**config.mk**
```make
export PLATFORM = asap7
export DESIGN_NAME = control_unit_flat
export DESIGN_NICKNAME = d
export VERILOG_FILES = /design/src/rtl/cpu_pkg.sv /design/src/rtl/control_unit_if.sv /design/src/rtl/cu_wait_timer.sv /design/src/rtl/control_unit.sv /design/src/flat_wrapper.sv
export SDC_FILE = /design/constraint.sdc
export NUM_CORES = 1
export LEC_CHECK = 0
export BUFFER_PORTS_ARGS = -buffer_cell BUFx4_ASAP7_75t_R
export CORE_UTILIZATION = 35
export CORNER = BC
export CTS_CLUSTER_DIAMETER = 25
export CTS_CLUSTER_SIZE = 25
export DETAILED_ROUTE_END_ITERATION = 6
export HOLD_SLACK_MARGIN = 10.0
export RECOVER_POWER = 100
export SYNTH_ARGS = -nofsm -noshare
export SYNTH_HDL_FRONTEND = slang
export SYNTH_SLANG_ARGS = --single-unit
export TNS_END_PERCENT = 1
```
**constraint.sdc**
```tcl
# times in ps, capacitances in fF
create_clock -name clk -period 380 [get_ports clk]
set_clock_uncertainty 10 [all_clocks]
set_input_delay 57 -clock clk [delete_from_list [all_inputs] [get_ports clk]]
set_output_delay 57 -clock clk [all_outputs]
set_load 0.5 [all_outputs]
```
**src/rtl/cpu_pkg.sv**
```systemverilog
// Shared constants for the multi-cycle CPU control unit: opcodes, FSM state
// encoding, ALU operation codes and PC source select values.
package cpu_pkg;
  localparam logic [3:0] OP_NOP   = 4'h0;
  localparam logic [3:0] OP_LOAD  = 4'h1;
  localparam logic [3:0] OP_STORE = 4'h2;
  localparam logic [3:0] OP_ADD   = 4'h3;
  localparam logic [3:0] OP_SUB   = 4'h4;
  localparam logic [3:0] OP_JMP   = 4'h5;
  localparam logic [3:0] OP_JZ    = 4'h6;
  localparam logic [3:0] OP_HALT  = 4'hF;

  localparam logic [2:0] S_FETCH  = 3'd0;
  localparam logic [2:0] S_DECODE = 3'd1;
  localparam logic [2:0] S_MEM_RD = 3'd2;
  localparam logic [2:0] S_EXEC   = 3'd3;
  localparam logic [2:0] S_MEM_WR = 3'd4;
  localparam logic [2:0] S_HALT   = 3'd5;

  localparam logic [1:0] ALU_PASS = 2'b00;
  localparam logic [1:0] ALU_ADD  = 2'b01;
  localparam logic [1:0] ALU_SUB  = 2'b10;

  localparam logic PC_INC = 1'b0;
  localparam logic PC_JMP = 1'b1;
endpackage

```
**src/rtl/control_unit_if.sv**
```systemverilog
// Control-unit <-> datapath/memory signal bundle. master = control unit side,
// slave = datapath/memory side.
interface control_unit_if #(parameter int OPW = 4);
  logic [OPW-1:0] ir_op;
  logic           acc_zero;
  logic           mem_ready;
  logic           pc_en;
  logic           pc_sel;
  logic           ir_en;
  logic           mdr_en;
  logic           acc_en;
  logic [1:0]     alu_op;
  logic           addr_sel;
  logic           mem_rd;
  logic           mem_wr;
  logic           halted;
  logic           fault;

  modport master (
    input  ir_op, acc_zero, mem_ready,
    output pc_en, pc_sel, ir_en, mdr_en, acc_en, alu_op, addr_sel,
           mem_rd, mem_wr, halted, fault
  );

  modport slave (
    output ir_op, acc_zero, mem_ready,
    input  pc_en, pc_sel, ir_en, mdr_en, acc_en, alu_op, addr_sel,
           mem_rd, mem_wr, halted, fault
  );
endinterface

```
**src/rtl/cu_wait_timer.sv**
```systemverilog
// Counts cycles spent waiting on mem_ready; flags when the count has reached
// TIMEOUT. Clear has priority over increment.
module cu_wait_timer #(
  parameter int TIMEOUT = 15,
  parameter int TW      = 4
) (
  input  logic clk,
  input  logic rst,
  input  logic clr,
  input  logic inc,
  output logic timeout
);
  logic [TW-1:0] cnt_q, cnt_d;

  always_comb begin
    cnt_d = cnt_q;
    if (clr)      cnt_d = '0;
    else if (inc) cnt_d = cnt_q + 1'b1;
  end

  always_ff @(posedge clk or negedge rst) begin
    if (!rst) cnt_q <= '0;
    else      cnt_q <= cnt_d;
  end

  assign timeout = (cnt_q == TW'(TIMEOUT));
endmodule

```
**src/rtl/control_unit.sv**
```systemverilog
// Multi-cycle control FSM: fetch/decode/memory/execute sequencing with one-cycle
// register load enables, memory handshake and timeout/illegal-opcode fault.
module control_unit
  import cpu_pkg::*;
#(
  parameter int OPW     = 4,
  parameter int TIMEOUT = 15,
  parameter int TW      = 4
) (
  input  logic           clk,
  input  logic           rst,
  control_unit_if.master bus
);
  logic [2:0]     state_q, state_d;
  logic           fault_q, fault_d;
  logic [OPW-1:0] op;
  logic           ready, tmo, waiting;
  logic           tmr_clr, tmr_inc;
  logic           pc_en, pc_sel, ir_en, mdr_en, acc_en, addr_sel, mem_rd, mem_wr;
  logic [1:0]     alu_op;

  assign op    = bus.ir_op;
  assign ready = bus.mem_ready;

  always_comb begin
    state_d  = state_q;
    fault_d  = fault_q;
    pc_en    = 1'b0;
    pc_sel   = PC_INC;
    ir_en    = 1'b0;
    mdr_en   = 1'b0;
    acc_en   = 1'b0;
    alu_op   = ALU_PASS;
    addr_sel = 1'b0;
    mem_rd   = 1'b0;
    mem_wr   = 1'b0;
    waiting  = 1'b0;
    case (state_q)
      S_FETCH: begin
        mem_rd  = 1'b1;
        waiting = 1'b1;
        if (ready) begin
          ir_en   = 1'b1;
          pc_en   = 1'b1;
          state_d = S_DECODE;
        end else if (tmo) begin
          fault_d = 1'b1;
          state_d = S_HALT;
        end
      end
      S_DECODE: begin
        case (op)
          OP_NOP:  state_d = S_FETCH;
          OP_JMP: begin
            pc_en   = 1'b1;
            pc_sel  = PC_JMP;
            state_d = S_FETCH;
          end
          OP_JZ: begin
            pc_en   = bus.acc_zero;
            pc_sel  = PC_JMP;
            state_d = S_FETCH;
          end
          OP_LOAD, OP_ADD, OP_SUB: state_d = S_MEM_RD;
          OP_STORE: state_d = S_MEM_WR;
          OP_HALT:  state_d = S_HALT;
          default: begin
            fault_d = 1'b1;
            state_d = S_HALT;
          end
        endcase
      end
      S_MEM_RD: begin
        mem_rd   = 1'b1;
        addr_sel = 1'b1;
        waiting  = 1'b1;
        if (ready) begin
          mdr_en  = 1'b1;
          state_d = S_EXEC;
        end else if (tmo) begin
          fault_d = 1'b1;
          state_d = S_HALT;
        end
      end
      S_EXEC: begin
        acc_en = 1'b1;
        case (op)
          OP_ADD:  alu_op = ALU_ADD;
          OP_SUB:  alu_op = ALU_SUB;
          default: alu_op = ALU_PASS;
        endcase
        state_d = S_FETCH;
      end
      S_MEM_WR: begin
        mem_wr   = 1'b1;
        addr_sel = 1'b1;
        waiting  = 1'b1;
        if (ready) begin
          state_d = S_FETCH;
        end else if (tmo) begin
          fault_d = 1'b1;
          state_d = S_HALT;
        end
      end
      S_HALT:  state_d = S_HALT;
      default: state_d = S_FETCH;
    endcase
  end

  assign tmr_clr = (state_d != state_q);
  assign tmr_inc = waiting & ~ready;

  cu_wait_timer #(.TIMEOUT(TIMEOUT), .TW(TW)) u_timer (
    .clk     (clk),
    .rst     (rst),
    .clr     (tmr_clr),
    .inc     (tmr_inc),
    .timeout (tmo)
  );

  always_ff @(posedge clk or negedge rst) begin
    if (!rst) begin
      state_q <= S_FETCH;
      fault_q <= 1'b0;
    end else begin
      state_q <= state_d;
      fault_q <= fault_d;
    end
  end

  // Gate with rst so strobes drop the moment reset asserts, not at the next edge.
  assign bus.pc_en    = rst & pc_en;
  assign bus.pc_sel   = rst & pc_sel;
  assign bus.ir_en    = rst & ir_en;
  assign bus.mdr_en   = rst & mdr_en;
  assign bus.acc_en   = rst & acc_en;
  assign bus.alu_op   = rst ? alu_op : ALU_PASS;
  assign bus.addr_sel = rst & addr_sel;
  assign bus.mem_rd   = rst & mem_rd;
  assign bus.mem_wr   = rst & mem_wr;
  assign bus.halted   = rst & (state_q == S_HALT);
  assign bus.fault    = rst & fault_q;
endmodule

```
**src/flat_wrapper.sv**
```systemverilog
// flat-port wrapper written by rule: the top's interface ports become plain ports
module control_unit_flat import cpu_pkg::*;
#(
  parameter int OPW     = 4,
  parameter int TIMEOUT = 15,
  parameter int TW      = 4
)
  (clk, rst, bus_ir_op, bus_acc_zero, bus_mem_ready, bus_pc_en, bus_pc_sel, bus_ir_en, bus_mdr_en, bus_acc_en, bus_alu_op, bus_addr_sel, bus_mem_rd, bus_mem_wr, bus_halted, bus_fault);
  control_unit_if #(.OPW(OPW)) bus_i ();
  input  logic clk;
  input  logic rst;
  input wire logic [$bits(bus_i.ir_op)-1:0] bus_ir_op;
  input wire logic [$bits(bus_i.acc_zero)-1:0] bus_acc_zero;
  input wire logic [$bits(bus_i.mem_ready)-1:0] bus_mem_ready;
  output wire logic [$bits(bus_i.pc_en)-1:0] bus_pc_en;
  output wire logic [$bits(bus_i.pc_sel)-1:0] bus_pc_sel;
  output wire logic [$bits(bus_i.ir_en)-1:0] bus_ir_en;
  output wire logic [$bits(bus_i.mdr_en)-1:0] bus_mdr_en;
  output wire logic [$bits(bus_i.acc_en)-1:0] bus_acc_en;
  output wire logic [$bits(bus_i.alu_op)-1:0] bus_alu_op;
  output wire logic [$bits(bus_i.addr_sel)-1:0] bus_addr_sel;
  output wire logic [$bits(bus_i.mem_rd)-1:0] bus_mem_rd;
  output wire logic [$bits(bus_i.mem_wr)-1:0] bus_mem_wr;
  output wire logic [$bits(bus_i.halted)-1:0] bus_halted;
  output wire logic [$bits(bus_i.fault)-1:0] bus_fault;
  assign bus_i.ir_op = bus_ir_op;
  assign bus_i.acc_zero = bus_acc_zero;
  assign bus_i.mem_ready = bus_mem_ready;
  assign bus_pc_en = bus_i.pc_en;
  assign bus_pc_sel = bus_i.pc_sel;
  assign bus_ir_en = bus_i.ir_en;
  assign bus_mdr_en = bus_i.mdr_en;
  assign bus_acc_en = bus_i.acc_en;
  assign bus_alu_op = bus_i.alu_op;
  assign bus_addr_sel = bus_i.addr_sel;
  assign bus_mem_rd = bus_i.mem_rd;
  assign bus_mem_wr = bus_i.mem_wr;
  assign bus_halted = bus_i.halted;
  assign bus_fault = bus_i.fault;
  control_unit #(.OPW(OPW), .TIMEOUT(TIMEOUT), .TW(TW)) u_core (.clk(clk), .rst(rst), .bus(bus_i));
endmodule
```
==> run_results.csv, run 1 <==
group,metric,value,unit
run_status,status,"complete, no violations",
setup_path,crit_arrival,209,ps
logic_synthesis,synth_seq_cells,8,
placement,io_buffers,19,
power_and_ir_drop,power_switching,0.0000815,W
power_and_ir_drop,cellInternalPower,0.000106,W
power_and_ir_drop,clockPowerShare,12.0,%
clock_network,cts_tree,"built",
power_and_ir_drop,leakage,7.78,nW
drt,drc,0,
power_and_ir_drop,irDropWorstVdd,3.98,mV
sta,period_minus_slack,276,ps
clock_network,cts_resized,0,
power_and_ir_drop,p_seq_share,32.3,%
floorplanning,fp-row-count,20,
cells_and_area,fill_cells,185,
logic_synthesis,netlist_instances,85,
floorplanning,core,29.5,um^2
drt,drtIter0Drc,35,
setup_path,crit_path_end_kind,"primary output",
clock_network,clk_pin_slew,13,ps
setup_path,r2r-end,"u_core.u_timer.cnt_q[1]",
floorplanning,io_pins,20,
floorplanning,fp.dieArea,56.5,um^2
power_and_ir_drop,power.density,13600,mW/mm^2
clock_network,cts_root_buffer,"BUFx2",
placement,gp_congestion,0.514,
drt,wirelength,231,um
global_routing,grt_pass1_vias,822,
sta,tns,0,ps
floorplanning,initial_utilization,36.1,%
cells_and_area,fin_nets,120,
global_routing,grt_max_degree,16,
setup_path,required,313,ps
sta,period_share,72.6,%
global_routing,grt_pass1_wl,381,um
sta,rsz0062_at_grt,"no",
setup_path,cp-start-kind,"flip-flop",
setup_path,r2r_setup_slack,166,ps
job,drv_cap,0,
logic_synthesis,syn-cell-area,10.6,um^2
clock_network,clock_sinks,8,
setup_path,r2r_start,"u_core.state_q[0]",
logic_synthesis,synth_ff_type,"DFFASRHQNx1",
drt,via_per_inst,5.76,
drt,wl_per_cell,1.54,um
drt,route.vias.total,864,
cells_and_area,final_cell_mix,"BUFx4, AND3x1, INVx1, DFFASRHQNx1, TIEHIx1",
clock_network,htreeDepth,1,
floorplanning,die_height,7.51,um
logic_synthesis,syn_avg_cell_area,0.125,um^2
setup_path,rr_worst_depth,5,
sta,setup_violations,0,
clock_network,cts_buffers,3,
placement,dp_slack,148,ps
cells_and_area,synthToLayoutAreaGrowth,29.2,%
sta,setup_ws,104,ps
clock_network,clock_latency,29,ps
setup_path,crit_fanout,9,
drt,ant_nets,0,
cells_and_area,diodes,0,
power_and_ir_drop,swShare,43.5,%
logic_synthesis,ys_types,31,
drt,dr.pass1.iters,2,
clock_network,hold_buffers,0,
placement,dpl.hpwl,179,um
setup_path,slowest_stage,"DFFASRHQNx1",
setup_path,slowest_delay,62,ps
sta,fmax,3620,MHz
cells_and_area,drive_above_1_share,34.5,%
setup_path,crit_chain,"INVx1 > AND4x1 > AND5x1 > BUFx4",
global_routing,gr-total-overflow,0,
power_and_ir_drop,p_comb_share,55.7,%
logic_synthesis,ys.warnings.count,1,
logic_synthesis,async_flop_share,100,%
sta,slew_headroom,71.3,%
sta,worst_pin_slew,91.8,ps
cells_and_area,mostFrequentLayoutCell,"BUFx4",
clock_network,clock_path_buffers,2,
sta,hold_viol_final,0,
global_routing,grt_usage,5.25,%
worst_hold_path,hp-class,"in -> async",
floorplanning,die_x,7.51,um
setup_path,worstSetupPathType,"reg -> out",
logic_synthesis,ys_seq_area_share,28.5,%
clock_network,cts_setup_buffers,0,
sta,slew_viol_final,0,
## synthesized netlist by cell type (2+ instances only)
cell type	number	area share [%]
OA211x2	2	2.2
NAND2x1	2	1.6
OR4x1	2	1.9
OR3x1	6	4.9
AND4x1	3	2.9
DFFASRHQNx1	8	28
OAI21x1	2	2.2
AND2x2	2	1.6
BUFx4f	3	3.3
INVx1	8	3.3
AO21x1	7	5.8
AND5x1	2	2.2
AND3x1	15	12
AOI21x1	2	2.2
XNOR2x2	5	7.5
## worst max-delay path, delay by kind of cell (launching register included)
family	cells	cell delay [ps]
and+or+nand+nor	2	64
DFF	1	62
buffers and inverters	2	52
## sequential cells by signal, indices dropped and copies added, names as in the netlist
name,count
u_core.u_timer.cnt_q,4
u_core.state_q,3
u_core.fault_q,1
## per-layer routing
layer	wire (um)	global-route usage [%]	vias to the layer above
M1	-	-	347
M2	96	12.1	470
M3	105	9.29	40
M4	21	2.01	7
M5	8	2.57	0
M6	0	0	0
M7	0	0	-
## through the flow
step / std cells / power (W) / util, % / hold slack [ps] / instance area [um^2]
6_report: 150 / 0.000187 / 46.7 / 20.7 / 13.7
5_1_grt: 150 / 0.000195 / 46.7 / 21.2 / 13.7
4_1_cts: 150 / 0.000191 / 47.0 / 19.1 / 13.8
3_5_place_dp: 147 / 0.000169 / 46.2 / 40.8 / 13.6
3_3_place_gp: 147 / 0.000168 / 46.2 / 40.8 / 13.6
2_1_floorplan: 92 / 0.000150 / - / 30.1 / 10.9
## cells by family after synthesis
family,count (synthesis),synth area share [%]
AO/OA/AOI/OAI,18,19.0
XOR/XNOR,6,9.04
buffers and inverters,15,10.3
flip-flops,8,28.5
other,1,0.411
AND/OR/NAND/NOR,37,32.7
## worst max path at each step
stage,start,endpoint,cells after the start
final,u_core.state_q[0],bus_alu_op[0],4
after global routing,u_core.state_q[0],bus_pc_en,5
after CTS,u_core.state_q[2],bus_alu_op[0],3
after floorplan,u_core.state_q[2],bus_alu_op[0],3
after global placement,bus_ir_op[3],bus_pc_en,6
after detailed placement,bus_ir_op[3],bus_pc_en,6
## power groups by stage
stage	Clock (W)	Combinational, W	Sequential [W]
finish	0.0000224	0.000104	0.0000605
floorplan	0	0.000101	0.0000493
detailed placement	0	0.000106	0.0000625
global placement	0	0.000105	0.0000621
CTS	0.0000226	0.000106	0.0000618
global route	0.0000241	0.000109	0.0000616
## area by class of cell
cell class / instances / area, um^2 / area share (%)
flip-flops and latches: 8 / 3.03 / 22.1
multi-input cells: 61 / 6.46 / 47.0
tie cells: 8 / 0.350 / 2.55
clock buffers: 3 / 0.219 / 1.59
inverters: 11 / 0.612 / 4.45
well taps: 40 / 1.17 / 8.48
repair buffers: 19 / 1.91 / 13.9
Note: power is estimated with default switching activity, not from simulation.
==> inputs of run 2 (changes only) <==
clock period = 263 ps   (was 380 ps; I/O delays follow)
==> run_results.csv, run 2 (synthesis gave the netlist of run 1 again) <==
group,metric,value,unit
sta,timing.hold.ws,14.7,ps
drt,dr.pass1.iters,2,
cells_and_area,regMostFlops,"u_core.u_timer.cnt_q",
setup_path,r2r_start,"u_core.u_timer.cnt_q[0]",
drt,wirelength,230,um
worst_hold_path,hp-class,"in -> async",
drt,route.vias.total,895,
setup_path,path_delay_family,"flip-flops",
setup_path,slowest_stage,"DFFASRHQNx1",
power_and_ir_drop,clockPowerShare,11.5,%
setup_path,crit_arrival,192,ps
setup_path,required,214,ps
power_and_ir_drop,power_switching,0.000119,W
drt,via_per_inst,5.85,
cells_and_area,drive_above_1_share,37.2,%
floorplanning,io_pins,20,
power_and_ir_drop,cellInternalPower,0.000159,W
global_routing,grt_usage,5.26,%
sta,rsz0062_at_grt,"no",
cells_and_area,synthToLayoutAreaGrowth,31.9,%
setup_path,rr_worst_depth,5,
sta,worst_pin_slew,63.6,ps
cells_and_area,final_cell_mix,"BUFx4, AND3x1, INVx1, DFFASRHQNx1, TIEHIx1",
sta,setup_violations,0,
floorplanning,die_x,7.51,um
setup_path,r2r-end,"u_core.u_timer.cnt_q[2]",
clock_network,htreeDepth,1,
setup_path,slowest_delay,64,ps
drt,drc,0,
run_status,status,"complete, no violations",
sta,period_share,91.7,%
power_and_ir_drop,leakage,8.01,nW
setup_path,crit_path_end_kind,"primary output",
cells_and_area,fin_nets,123,
power_and_ir_drop,swShare,42.9,%
sta,setup_ws,21.8,ps
power_and_ir_drop,irDropWorstVdd,6.63,mV
sta,tns,0,ps
floorplanning,die_height,7.51,um
clock_network,clock_sinks,8,
sta,period_minus_slack,241,ps
sta,slew_headroom,80.1,%
clock_network,cts_buffers,3,
drt,ant_nets,0,
drt,wl_per_cell,1.50,um
global_routing,gr-total-overflow,0,
sta,fmax,4150,MHz
setup_path,crit_buf_inv,2,
setup_path,crit_chain,"INVx3 > AND4x1 > AND5x1 > BUFx4",
setup_path,cp-start-kind,"flip-flop",
floorplanning,initial_utilization,36.1,%
sta,slew_viol_final,0,
clock_network,cts_tree,"built",
cells_and_area,fill_cells,180,
power_and_ir_drop,power.density,19800,mW/mm^2
setup_path,crit_fanout,9,
sta,hold_viol_final,0,
power_and_ir_drop,p_seq_share,27.7,%
cells_and_area,diodes,0,
clock_network,clk_pin_slew,12,ps
clock_network,clock_path_buffers,2,
cells_and_area,largest_reg_flops,4,
global_routing,grt_pass1_wl,385,um
setup_path,worstSetupPathType,"reg -> out",
power_and_ir_drop,p_comb_share,60.8,%
global_routing,grt_max_degree,16,
clock_network,clock_latency,28,ps
clock_network,cts_root_buffer,"BUFx2",
placement,dp_slack,53.7,ps
placement,io_buffers,19,
global_routing,grt_pass1_vias,840,
floorplanning,fp.dieArea,56.5,um^2
clock_network,cts_resized,0,
floorplanning,fp-row-count,20,
job,drv_cap,0,
placement,dpl.hpwl,184,um
floorplanning,core,29.5,um^2
cells_and_area,reg_top3,"u_core.u_timer.cnt_q x4, u_core.state_q x3, u_core.fault_q x1",
drt,drtIter0Drc,42,
cells_and_area,mostFrequentLayoutCell,"BUFx4",
setup_path,r2r_setup_slack,61,ps
placement,gp_congestion,0.515,
run 2: cell types whose count changed in the layout (fill, tap and decap cells not counted), sizes merged:
| cell | before | now |
|---|---|---|
| BUF | 22 | 25 |
run 2: metrics by stage:
step / util, % / instance area (um^2) / cells / power (W)
final: 47.7 / 14.0 / 153 / 0.000278
after global routing: 47.7 / 14.0 / 153 / 0.000289
after detailed placement: 46.8 / 13.8 / 149 / 0.000249
after floorplan: - / 10.9 / 92 / 0.000217
after CTS: 47.8 / 14.1 / 153 / 0.000281
after global placement: 46.8 / 13.8 / 149 / 0.000248
run 2: how the worst max path moves through the flow:
stage | startpoint | end | slack (ps) | depth (start not counted)
2_1_floorplan | u_core.state_q[2] | u_core.u_timer.cnt_q[3] | 74 | 5
3_3_place_gp | u_core.state_q[1] | bus_alu_op[0] | 52 | 4
3_5_place_dp | u_core.state_q[1] | bus_alu_op[0] | 54 | 4
4_1_cts | u_core.state_q[1] | bus_alu_op[0] | 21 | 4
5_1_grt | u_core.state_q[0] | bus_pc_en | 15 | 5
6_report | u_core.state_q[1] | bus_alu_op[0] | 22 | 4
run 2: final cells by class:
type / instances / area, um^2 / share of cell area [%]
multi-input cells: 61 / 6.46 / 46.0
flip-flops and latches: 8 / 3.03 / 21.6
repair buffers: 22 / 2.16 / 15.4
well taps: 40 / 1.17 / 8.31
inverters: 11 / 0.656 / 4.67
tie cells: 8 / 0.350 / 2.49
clock buffers: 3 / 0.219 / 1.56
run 2: power groups by stage:
stage | Sequential, W | Clock [W] | Combinational [W]
2_1_floorplan | 0.0000712 | 0 | 0.000146
3_3_place_gp | 0.0000778 | 0 | 0.000170
3_5_place_dp | 0.0000782 | 0 | 0.000170
4_1_cts | 0.0000772 | 0.0000326 | 0.000171
5_1_grt | 0.0000786 | 0.0000340 | 0.000176
6_report | 0.0000771 | 0.0000319 | 0.000169
run 2: worst reg2reg max path: cells and delay by family, from the launching register on:
kind	cells	stage delay [ps]
compound gates	1	30
simple gates	4	104
flops	1	54
run 2: repair_timing:
action                                  in CTS  in global routing
endpoints found under the setup margin       0                  0
hold buffers                                 1                  0
endpoints found under the hold margin        8                  0
setup buffers                                0                  0
run 2: routing by layer:
| metal | share of wire, % | track usage (%) | vias to the layer above | wire length, um |
|---|---|---|---|---|
| M7 | 0 | 0 | - | 0 |
| M1 | - | - | 353 | - |
| M5 | 3.0 | 2.42 | 0 | 7 |
| M3 | 47 | 9.67 | 48 | 108 |
| M4 | 8.7 | 1.94 | 7 | 20 |
| M2 | 40 | 11.8 | 487 | 93 |
| M6 | 0 | 0 | 0 | 0 |
==> inputs of run 3 (changes only) <==
REMOVE_ABC_BUFFERS = 1   (was not set)
==> run_results.csv, run 3 (synthesis gave the netlist of run 1 again) <==
group,metric,value,unit
floorplanning,die_height,7.51,um
floorplanning,fp.dieArea,56.5,um^2
drt,ant_nets,0,
global_routing,grt_max_degree,16,
power_and_ir_drop,swShare,43.0,%
sta,slew_viol_final,0,
power_and_ir_drop,p_comb_share,59.4,%
power_and_ir_drop,power.density,19500,mW/mm^2
clock_network,cts_setup_buffers,0,
setup_path,required,214,ps
cells_and_area,synthToLayoutAreaGrowth,30.1,%
clock_network,clk_pin_slew,12,ps
sta,setup_violations,0,
floorplanning,initial_utilization,36.1,%
floorplanning,die_x,7.51,um
drt,wl_m3,123,um
power_and_ir_drop,irDropWorstVdd,6.89,mV
sta,period_share,93.8,%
placement,gp_congestion,0.511,
sta,hold_viol_final,0,
run_status,status,"complete, no violations",
global_routing,grt_pass1_vias,814,
clock_network,clock_sinks,8,
setup_path,r2r_setup_slack,37,ps
job,drv_cap,0,
sta,period_minus_slack,247,ps
floorplanning,core,29.5,um^2
power_and_ir_drop,power_switching,0.000116,W
global_routing,gr-total-overflow,0,
placement,io_buffers,19,
cells_and_area,regMostFlops,"u_core.u_timer.cnt_q",
setup_path,r2r-end,"u_core.u_timer.cnt_q[2]",
setup_path,cp-start-kind,"flip-flop",
drt,wl_per_cell,1.55,um
clock_network,clock_path_buffers,2,
cells_and_area,final_cell_mix,"BUFx4, AND3x1, INVx1, DFFASRHQNx1, TIEHIx1",
setup_path,crit_path_end_kind,"primary output",
drt,m4WireLength,17,um
sta,timing.hold.ws,15.8,ps
sta,worst_pin_slew,62.4,ps
cells_and_area,drive_above_1_share,36.6,%
cells_and_area,multi_input_area,6.47,um^2
clock_network,clock_latency,28,ps
cells_and_area,fill_cells,177,
drt,drtIter0Drc,17,
sta,tns,0,ps
cells_and_area,regArea,3.03,um^2
drt,via_per_inst,6.05,
clock_network,cts_buffers,3,
drt,dr.pass1.iters,2,
cells_and_area,reg_top3,"u_core.u_timer.cnt_q x4, u_core.state_q x3, u_core.fault_q x1",
power_and_ir_drop,clockPowerShare,11.6,%
setup_path,crit_arrival,197,ps
setup_path,crit_fanout,9,
drt,drc,0,
drt,wirelength,236,um
placement,dpl.hpwl,189,um
sta,rsz0062_at_grt,"no",
setup_path,rr_worst_depth,6,
floorplanning,io_pins,20,
cells_and_area,largest_reg_flops,4,
clock_network,htreeDepth,1,
cells_and_area,fin_nets,122,
cells_and_area,diodes,0,
cells_and_area,mostFrequentLayoutCell,"BUFx4",
sta,fmax,4050,MHz
drt,route.vias.total,919,
global_routing,grt_usage,5.22,%
power_and_ir_drop,p_seq_share,29.0,%
worst_hold_path,hp-class,"in -> async",
floorplanning,fp-row-count,20,
power_and_ir_drop,leakage,7.80,nW
clock_network,cts_tree,"built",
sta,slew_headroom,80.5,%
clock_network,cts_root_buffer,"BUFx2",
setup_path,r2r_start,"u_core.state_q[2]",
global_routing,grt_pass1_wl,392,um
drt,wl_m2,86,um
setup_path,worstSetupPathType,"reg -> out",
power_and_ir_drop,cellInternalPower,0.000154,W
run 3: through the flow:
stage | cell area [um^2] | total power (W) | cells | utilization, % | setup WS, ps
floorplan | 10.5 | 0.000207 | 88 | - | 67.4
global placement | 13.7 | 0.000245 | 148 | 46.5 | 52.0
detailed placement | 13.7 | 0.000246 | 148 | 46.5 | 52.5
CTS | 14.0 | 0.000279 | 152 | 47.5 | 19.7
global route | 13.9 | 0.000280 | 152 | 47.0 | 8.61
finish | 13.9 | 0.000270 | 152 | 47.0 | 16.4
run 3: what timing repair did:
item,CTS,global route
hold endpoints to repair,8,0
gates resized for setup,0,0
hold buffers,1,0
run 3: critical path: stages, from the launching register on:
cell         delay, ps
DFFASRHQNx1         49
BUFx2               28
INVx1               31
AND4x1              31
AO21x1              13
BUFx4               17
run 3: layout make-up:
type                            count  share of cell area, %
Timing Repair Buffer               21                   14.8
Tie cell                            8                   2.53
Multi-Input combinational cell     61                   46.7
Clock buffer                        3                   1.58
Inverter                           11                   4.00
Sequential cell                     8                   21.9
Tap cell                           40                   8.42
run 3: worst max-delay path by stage:
stage / from / end / slack (ps) / depth (start not counted)
2_1_floorplan: u_core.state_q[2] / u_core.u_timer.cnt_q[2] / 67 / 5
3_3_place_gp: u_core.state_q[1] / bus_alu_op[0] / 52 / 4
3_5_place_dp: u_core.state_q[1] / bus_alu_op[0] / 53 / 4
4_1_cts: u_core.state_q[1] / bus_alu_op[0] / 20 / 4
5_1_grt: u_core.state_q[2] / bus_addr_sel / 9 / 5
6_report: u_core.state_q[2] / bus_addr_sel / 16 / 5
run 3: power groups by stage:
stage                     clock network, W  logic, W  registers, W
final                            0.0000312  0.000160     0.0000783
after global routing             0.0000336  0.000167     0.0000793
after detailed placement                 0  0.000167     0.0000794
after global placement                   0  0.000166     0.0000788
after floorplan                          0  0.000120     0.0000864
after CTS                        0.0000323  0.000168     0.0000783
run 3: metal layers:
metal / part of all wire, % / global-route usage [%] / vias up
M4: 7.2 / 1.73 / 15
M7: 0 / 0 / -
M1: - / - / 351
M2: 36 / 11.0 / 498
M3: 52 / 10.7 / 55
M5: 3.4 / 1.98 / 0
M6: 0 / 0 / 0
